--- config.mk ---
export PLATFORM = asap7
export DESIGN_NAME = prga_xor
export DESIGN_NICKNAME = d
export VERILOG_FILES = /design/src/rtl/arc4_pkg.sv /design/src/rtl/prga_xor.sv
export SDC_FILE = /design/constraint.sdc
export NUM_CORES = 1
export LEC_CHECK = 0
export BUFFER_PORTS_ARGS = -buffer_cell BUFx2_ASAP7_75t_R
export CORE_AREA = 1.2 1.2 10.7 20.3
export CORNER = TC
export CTS_BUF_LIST = BUFx16f_ASAP7_75t_R
export CTS_CLUSTER_DIAMETER = 10
export DETAILED_ROUTE_END_ITERATION = 12
export DIE_AREA = 0 0 11.9 21.5
export MAX_ROUTING_LAYER = M5
export PLACE_DENSITY_LB_ADDON = 0.3
export SLEW_MARGIN = 0
export SYNTH_ARGS = -nofsm -noshare
export SYNTH_HDL_FRONTEND = slang
export SYNTH_SLANG_ARGS = --single-unit
--- constraint.sdc ---
# times in ps, capacitances in fF
create_clock -name clk -period 397 [get_ports clk]
set_input_delay 79.4 -clock clk [delete_from_list [all_inputs] [get_ports clk]]
set_output_delay 79.4 -clock clk [all_outputs]
set_load 0.5 [all_outputs]
--- src/rtl/arc4_pkg.sv ---
// Shared ARC4 PRGA definitions: FSM state encoding, memory constants and
// the printable-character test applied to decrypted bytes.
package arc4_pkg;

  typedef enum logic [3:0] {
    IDLE, RD_LEN, LEN, RD_SI, RD_SJ, WR_I, WR_J, RD_PAD, WR_PT
  } state_e;

  localparam logic [7:0] PRINT_LO = 8'h20;
  localparam logic [7:0] PRINT_HI = 8'h7E;
  localparam logic [7:0] LEN_ADDR = 8'h00;

  function automatic logic is_printable(input logic [7:0] b);
    return (b >= PRINT_LO) && (b <= PRINT_HI);
  endfunction

endpackage

--- src/rtl/prga_xor.sv ---
// ARC4 keystream generator and decryptor: walks a pre-scheduled S-box,
// XORs the keystream with ct[1..L] and writes pt[0..L], six states per byte.
module prga_xor
  import arc4_pkg::*;
#(
  parameter bit CHECK_PRINTABLE = 1'b1
) (
  input  logic       clk,
  input  logic       rst_n,
  input  logic       en,
  output logic       rdy,
  output logic       bad,
  output logic [7:0] s_addr,
  input  logic [7:0] s_rddata,
  output logic [7:0] s_wrdata,
  output logic       s_wren,
  output logic [7:0] ct_addr,
  input  logic [7:0] ct_rddata,
  output logic [7:0] pt_addr,
  output logic [7:0] pt_wrdata,
  output logic       pt_wren
);

  state_e     state_q, state_d;
  logic [7:0] i_q, i_d, j_q, j_d, k_q, k_d, len_q, len_d;
  logic [7:0] si_q, si_d, sj_q, sj_d;
  logic       bad_q, bad_d;
  logic [7:0] pt_byte;

  assign pt_byte = s_rddata ^ ct_rddata;
  assign rdy     = (state_q == IDLE);
  assign bad     = bad_q;

  always_ff @(posedge clk or negedge rst_n) begin
    if (!rst_n) begin
      state_q <= IDLE;
      i_q     <= '0;
      j_q     <= '0;
      k_q     <= '0;
      len_q   <= '0;
      si_q    <= '0;
      sj_q    <= '0;
      bad_q   <= 1'b0;
    end else begin
      state_q <= state_d;
      i_q     <= i_d;
      j_q     <= j_d;
      k_q     <= k_d;
      len_q   <= len_d;
      si_q    <= si_d;
      sj_q    <= sj_d;
      bad_q   <= bad_d;
    end
  end

  always_comb begin
    state_d   = state_q;
    i_d       = i_q;
    j_d       = j_q;
    k_d       = k_q;
    len_d     = len_q;
    si_d      = si_q;
    sj_d      = sj_q;
    bad_d     = bad_q;
    s_addr    = '0;
    s_wrdata  = '0;
    s_wren    = 1'b0;
    ct_addr   = '0;
    pt_addr   = '0;
    pt_wrdata = '0;
    pt_wren   = 1'b0;
    case (state_q)
      IDLE: if (en) begin
        i_d     = '0;
        j_d     = '0;
        k_d     = '0;
        bad_d   = 1'b0;
        state_d = RD_LEN;
      end
      RD_LEN: begin
        ct_addr = LEN_ADDR;
        state_d = LEN;
      end
      LEN: begin
        len_d     = ct_rddata;
        pt_addr   = LEN_ADDR;
        pt_wrdata = ct_rddata;
        pt_wren   = 1'b1;
        if (ct_rddata == 8'd0) state_d = IDLE;
        else begin
          k_d     = 8'd1;
          state_d = RD_SI;
        end
      end
      RD_SI: begin
        i_d     = i_q + 8'd1;
        s_addr  = i_q + 8'd1;
        state_d = RD_SJ;
      end
      RD_SJ: begin
        si_d    = s_rddata;
        s_addr  = j_q + s_rddata;
        j_d     = j_q + s_rddata;
        state_d = WR_I;
      end
      WR_I: begin
        sj_d     = s_rddata;
        s_addr   = i_q;
        s_wrdata = s_rddata;
        s_wren   = 1'b1;
        state_d  = WR_J;
      end
      WR_J: begin
        s_addr   = j_q;
        s_wrdata = si_q;
        s_wren   = 1'b1;
        ct_addr  = k_q;
        state_d  = RD_PAD;
      end
      // ct_addr stays on k so ct_rddata is still valid in WR_PT
      RD_PAD: begin
        s_addr  = si_q + sj_q;
        ct_addr = k_q;
        state_d = WR_PT;
      end
      WR_PT: begin
        pt_addr   = k_q;
        pt_wrdata = pt_byte;
        pt_wren   = 1'b1;
        if (CHECK_PRINTABLE && !is_printable(pt_byte)) begin
          bad_d   = 1'b1;
          state_d = IDLE;
        end else if (k_q == len_q) begin
          state_d = IDLE;
        end else begin
          k_d     = k_q + 8'd1;
          state_d = RD_SI;
        end
      end
      default: state_d = IDLE;
    endcase
  end

endmodule

==> insert_results.sql, run 1 <==
INSERT INTO impl_metrics (metric_group, metric, value, unit) VALUES
('clock_network', 'numCtsBuffers', '5', ''),
('routing', 'drt_drc_violations_left', '0', ''),
('setup_path', 'timing.critical_path.fanout_max', '2', ''),
('routing', 'first_iter_violations', '119', ''),
('setup_path', 'cp_num_buf_inv', '3', ''),
('yosys', 'ys_types', '39', ''),
('timing', 'timing.final.ws_setup', '-47.6', 'ps'),
('place', 'place_hpwl', '1.12', 'mm'),
('global_route', 'grt_pass1_wl', '2.24', 'mm'),
('run', 'max_cap_viol_count', '0', ''),
('status', 'outcome', 'finished, violations left', ''),
('yosys', 'yosysSeqAreaShare', '32.7', '%'),
('cells_and_area', 'final_util', '42.6', '%'),
('routing', 'routedLengthm2', '563', 'um'),
('routing', 'drt-vias-per-instance', '6.31', ''),
('setup_path', 'crit_required', '318', 'ps'),
('floorplan', 'die_h', '21.5', 'um'),
('clock_network', 'clk_pin_slew_worst_paths', '13', 'ps'),
('timing', 'timing_max_transition_violations_final', '0', ''),
('routing', 'finalWirelength', '1.45', 'mm'),
('yosys', 'synth.ff_latch_count', '53', ''),
('timing', 'worst_pin_slew', '176', 'ps'),
('routing', 'drt-pass1-iter-count', '4', ''),
('cells_and_area', 'fin_nets', '624', ''),
('timing', 'setup_tns', '-134', 'ps'),
('routing', 'route.vias.total', '4693', ''),
('timing', 'finalHoldWorstSlack', '66.4', 'ps'),
('global_route', 'globalRoute.totalOverflow', '0', ''),
('setup_path', 'setup.worst_path.class', 'reg2out', ''),
('setup_path', 'max_stage_delay_on_crit_path', '58', 'ps'),
('setup_path', 'startpoint_kind_of_the_worst_setup_timing_path', 'flip-flop', ''),
('power_and_ir_drop', 'power_density', '15200', 'mW/mm^2'),
('yosys', 'synth_area_leader_cell', 'DFFASRHQNx1', ''),
('routing', 'route.m3.wl', '727', 'um'),
('timing', 'finalClockSkew', '3.11', 'ps'),
('floorplan', 'start_util', '34.4', '%'),
('yosys', 'synth.top_cells.by_count', 'AO21x1, DFFASRHQNx1, INVx1, NOR2x1, XNOR2x2', ''),
('cells_and_area', 'final-seq-area', '20.1', 'um^2'),
('power_and_ir_drop', 'vdd.ir_drop.worst', '4350', 'uV'),
('yosys', 'dominantRegCellSynth', 'DFFASRHQNx1', ''),
('yosys', 'synth.most_common_cell', 'AO21x1', ''),
('yosys', 'synth_warnings', '1', ''),
('clock_network', 'clk-insertion-delay-late', '43', 'ps'),
('global_route', 'grt_usage', '9.07', '%'),
('clock_network', 'numClockSinks', '53', ''),
('setup_path', 'cp.arrival', '365', 'ps'),
('place', 'gp_congestion', '0.639', ''),
('clock_network', 'tritoncts', 'built', ''),
('cells_and_area', 'syn_to_layout_area_delta', '23.9', '%'),
('cells_and_area', 'layout-drive-gt1-share', '39.1', '%'),
('yosys', 'synth.cell_area', '61.5', 'um^2'),
('global_route', 'via_count_of_the_first_global_routing_pass', '4229', ''),
('yosys', 'post_synth_inst_count', '469', ''),
('clock_network', 'clock_tree.root_cell', 'BUFx16f', ''),
('timing', 'count_of_final_setup_violators', '5', ''),
('setup_path', 'critical_path_depth', '11', ''),
('floorplan', 'std_cell_rows', '70', ''),
('setup_path', 'path_cells', 'INVx1 -> AND2x4 -> FAx1 -> INVx1 -> MAJx2 -> MAJx2 -> MAJx2 -> AOI21x1 -> XNOR2x2 -> AO221x1 -> BUFx3', ''),
('place', 'port_buffers', '62', ''),
('routing', 'wl_m4', '116', 'um'),
('floorplan', 'fp.dieW', '11.9', 'um'),
('timing', 'fmax', '2250', 'MHz'),
('yosys', 'yosys-top-cells-area', 'DFFASRHQNx1, AO21x1, XNOR2x2', ''),
('routing', 'top_signal_layer_used', 'M5', ''),
('timing', 'grt_setup_unrepaired', 'true', ''),
('routing', 'route.detailed.wl_per_inst', '1.95', 'um'),
('cells_and_area', 'multiInputGateArea', '36.0', 'um^2'),
('yosys', 'syn-mean-instance-area', '0.131', 'um^2'),
('cells_and_area', 'fillCellCount', '983', ''),
('status', 'failing_checks', 'negative setup slack', ''),
('timing', 'relSlewSlack', '45.1', '%');
per-stage QoR:
step | instances | total power (W) | setup WS, ps
6_report | 744 | 0.00116 | -47.6
3_3_place_gp | 723 | 0.000971 | -33.7
3_5_place_dp | 723 | 0.000973 | -32.2
2_1_floorplan | 521 | 0.000838 | 0.694
4_1_cts | 740 | 0.00116 | -49.4
5_1_grt | 744 | 0.00120 | -61.1
final timing paths:
path	from	to	slack [ps]
max	j_q[0]$_DFFE_PN0P_	s_addr[6]	-48
min	ct_rddata[1]	len_q[1]$_DFFE_PN0P_	66
max reg2reg	state_q[1]$_DFFE_PN0P_	k_q[3]$_DFFE_PN0P_	44
min reg2reg	j_q[2]$_DFFE_PN0P_	j_q[2]$_DFFE_PN0P_	73
max in group asynchronous	rst_n	j_q[7]$_DFFE_PN0P_	276
min in group asynchronous	rst_n	i_q[5]$_DFFE_PN0P_	75
per-layer routing:
metal	track usage (%)	vias up
M7	-	-
M6	-	0
M5	1.84	0
M4	1.40	37
M3	14.3	231
M2	16.3	2627
M1	-	1798
layout make-up:
class                           count  area share [%]
Multi-Input combinational cell    325            47.3
Sequential cell                    53            26.4
Timing Repair Buffer              113            12.5
Tap cell                          140            5.36
Tie cell                           53            3.04
Inverter                           52            3.01
Clock buffer                        5            2.11
Clock inverter                      3           0.287
state kept, by name (all words and copies together), names as in the netlist:
| name | count |
|---|---|
| bad | 1 |
| i_q | 8 |
| j_q | 8 |
| k_q | 8 |
| len_q | 8 |
| si_q | 8 |
| sj_q | 8 |
| state_q | 4 |
cell usage in the layout, fill, tap and decap left out, drive strengths merged, types with 9 or more instances in the layout:
cell / n
AND2: 24
AND3: 21
AO21: 61
AO221: 10
BUF: 118
DFFASRHQN: 53
INV: 55
MAJ: 12
NAND2: 19
NOR2: 35
OA21: 9
OA211: 10
OAI21: 16
OR3: 10
TIEHI: 53
XNOR2: 28
XOR2: 17
cell families after synthesis:
logic type,Yosys count,share of synthesized area (%)
compound gates,137,24.3
simple gates,129,19.0
buf+inv,90,8.89
flops,53,32.7
xor+xnor,45,11.8
fa+ha+maj,14,3.23
other cells,1,0.0712
what timing repair did:
item,4_1_cts,5_1_grt
gates resized for setup,10,3
gates cloned,0,0
pin swaps,4,4
setup buffers,9,4
endpoints found under the setup margin,27,10
hold endpoints to repair,0,0
power breakdown:
group | leakage [nW] | switching (W) | internal (W)
clock network | 2.79 | 0.0000632 | 0.0000900
registers | 8.43 | 0.0000520 | 0.000213
logic | 48.3 | 0.000341 | 0.000399
total | 59.5 | 0.000456 | 0.000702
Power figures use the tool's default switching activity.
==> run 2: changes to the inputs <==
Settings changed: REMOVE_ABC_BUFFERS from default to 1.
==> insert_results.sql, run 2 (same netlist as run 1, synthesis figures left out) <==
INSERT INTO impl_metrics (metric_group, metric, value, unit) VALUES
('status', 'outcome', 'finished, violations left', ''),
('status', 'failing_checks', 'negative setup slack', ''),
('clock_network', 'clock_path_buffers', '2', ''),
('routing', 'route.m3.wl', '710', 'um'),
('global_route', 'grt_usage', '8.78', '%'),
('cells_and_area', 'fillCellCount', '975', ''),
('setup_path', 'setup.worst_path.class', 'reg2out', ''),
('routing', 'first_iter_violations', '141', ''),
('routing', 'drt-vias-per-instance', '6.33', ''),
('clock_network', 'clk-insertion-delay-late', '42', 'ps'),
('routing', 'antenna_violating_nets_post_route', '0', ''),
('timing', 'relSlewSlack', '53.1', '%'),
('floorplan', 'placeableCoreArea', '179', 'um^2'),
('floorplan', 'io-pin-count', '63', ''),
('routing', 'routedLengthm2', '574', 'um'),
('clock_network', 'cts-htree-levels', '2', ''),
('floorplan', 'fp.dieW', '11.9', 'um'),
('power_and_ir_drop', 'power', '0.00115', 'W'),
('place', 'detailedPlace.worstSlack', '-33.4', 'ps'),
('timing', 'worst_pin_slew', '150', 'ps'),
('clock_network', 'numCtsBuffers', '5', ''),
('global_route', 'via_count_of_the_first_global_routing_pass', '4232', ''),
('cells_and_area', 'most_common_cell_after_layout_fill_and_taps_aside', 'AO21x1', ''),
('timing', 'timing.final.ws_setup', '-48.7', 'ps'),
('setup_path', 'path_cells', 'INVx1 -> AND2x2 -> FAx1 -> INVx1 -> MAJx2 -> MAJx2 -> MAJx2 -> AOI21x1 -> XNOR2x2 -> AO221x1 -> BUFx3', ''),
('power_and_ir_drop', 'vdd.ir_drop.worst', '3960', 'uV'),
('floorplan', 'floorplan.die_area', '256', 'um^2'),
('routing', 'route.vias.total', '4689', ''),
('timing', 'setup_tns', '-115', 'ps'),
('clock_network', 'numClockSinks', '53', ''),
('setup_path', 'startpoint_kind_of_the_worst_setup_timing_path', 'flip-flop', ''),
('cells_and_area', 'syn_to_layout_area_delta', '23.5', '%'),
('floorplan', 'start_util', '34.4', '%'),
('floorplan', 'die_h', '21.5', 'um'),
('timing', 'timing.final.crit_period', '446', 'ps'),
('cells_and_area', 'fin_nets', '621', ''),
('global_route', 'grt_pass1_wl', '2.20', 'mm'),
('power_and_ir_drop', 'power_density', '15100', 'mW/mm^2'),
('timing', 'fmax', '2240', 'MHz'),
('setup_path', 'ff2ff_setup_slack', '39', 'ps'),
('routing', 'finalWirelength', '1.42', 'mm'),
('place', 'place_hpwl', '1.11', 'mm'),
('timing', 'finalClockSkew', '3.05', 'ps'),
('routing', 'route.detailed.wl_per_inst', '1.92', 'um'),
('setup_path', 'crit_required', '318', 'ps'),
('setup_path', 'cp.arrival', '366', 'ps'),
('place', 'gp_congestion', '0.638', ''),
('cells_and_area', 'final_cell_mix', 'AO21x1, BUFx2, DFFASRHQNx1, TIEHIx1, INVx1', ''),
('routing', 'drt_drc_violations_left', '0', ''),
('min_path', 'min-delay-path-class', 'in2async', ''),
('floorplan', 'std_cell_rows', '70', ''),
('setup_path', 'max_stage_delay_on_crit_path', '59', 'ps'),
('clock_network', 'tritoncts', 'built', ''),
('setup_path', 'critPathMostFrequentCell', 'MAJx2', ''),
('routing', 'wl_m4', '100', 'um'),
('setup_path', 'cp_slowest_cell', 'DFFASRHQNx1', ''),
('clock_network', 'clock_tree.root_cell', 'BUFx16f', ''),
('setup_path', 'cp-end-kind', 'primary output', ''),
('place', 'port_buffers', '62', ''),
('setup_path', 'timing.critical_path.fanout_max', '2', ''),
('cells_and_area', 'n_antenna_cell', '0', ''),
('timing', 'final-hold-violation-count', '0', ''),
('routing', 'drt-pass1-iter-count', '3', ''),
('timing', 'min_period_over_period', '112', '%'),
('power_and_ir_drop', 'static_leakage', '59.0', 'nW'),
('cells_and_area', 'layout-drive-gt1-share', '39.4', '%'),
('timing', 'grt_setup_unrepaired', 'true', ''),
('timing', 'timing_max_transition_violations_final', '0', ''),
('clock_network', 'clk_pin_slew_worst_paths', '14', 'ps'),
('run', 'max_cap_viol_count', '0', ''),
('cells_and_area', 'final_util', '42.5', '%'),
('timing', 'count_of_final_setup_violators', '5', ''),
('global_route', 'grt_max_degree', '34', ''),
('global_route', 'globalRoute.totalOverflow', '0', ''),
('clock_network', 'holdBufCountCts', '0', '');
## run 2: cell types whose count changed in the layout (fill, tap and decap cells not counted), moves of 2 or more
cell / before / now
AND3x4: 0 / 2
AND3x1: 21 / 18
AND2x4: 2 / 0
BUFx3: 48 / 50
BUFx6f: 7 / 4
## run 2: worst max-delay path: cells and delay by family, from the launching register on
family | cells | cell delay, ps
DFF | 1 | 59
and+or+nand+nor | 1 | 24
adders and majority gates | 4 | 115
AOI/OAI and AO/OA | 2 | 43
buffers and inverters | 3 | 46
xor gates and xnor gates | 1 | 37
## run 2: power by group
part	leakage, nW	internal, W	total [W]	switching, W
Clock	2.71	0.0000893	0.000152	0.0000623
Sequential	8.43	0.000213	0.000269	0.0000563
Combinational	47.8	0.000395	0.000729	0.000334
## run 2: cell type report
cell class	count	area, um^2	area share, %
Tap cell	140	4.08	5.38
Clock inverter	3	0.175	0.230
Tie cell	53	2.32	3.05
Inverter	52	2.30	3.03
Sequential cell	53	20.1	26.5
Clock buffer	5	1.60	2.11
Timing Repair Buffer	110	9.04	11.9
Multi-Input combinational cell	325	36.3	47.8
## run 2: timing repair
action                                 4_1_cts  5_1_grt
endpoints found under the hold margin        0        0
gates resized for setup                     14        9
setup buffers                                2        8
pin swaps                                    3        9
setup endpoints to repair                   29       16
## run 2: worst paths after layout
check                                       start                   end  cells after the start
max in group asynchronous                   rst_n    j_q[3]$_DFFE_PN0P_                      2
max                            j_q[0]$_DFFE_PN0P_             s_addr[6]                     11
max reg2reg                state_q[1]$_DFFE_PN0P_    k_q[2]$_DFFE_PN0P_                      7
min                                         rst_n    k_q[6]$_DFFE_PN0P_                      1
min reg2reg                       bad$_DFFE_PN0P_       bad$_DFFE_PN0P_                      2
min in group clk                     ct_rddata[2]  len_q[2]$_DFFE_PN0P_                      2
## run 2: layer usage
layer / vias to the layer above / track usage [%] / part of all wire [%]
M7: - / - / 0
M6: 0 / - / 0
M5: 0 / 1.54 / 2.4
M4: 26 / 1.62 / 7.0
M3: 220 / 13.5 / 50
M2: 2649 / 16.1 / 40
M1: 1794 / - / -
## run 2: per-stage QoR
stage,instances,instance area [um^2],hold WS (ps)
5_1_grt,741,75.9,64.8
4_1_cts,734,74.9,64.5
2_1_floorplan,483,60.6,58.2
6_report,741,75.9,61.8
3_3_place_gp,724,72.6,73.2
3_5_place_dp,724,72.6,73.5
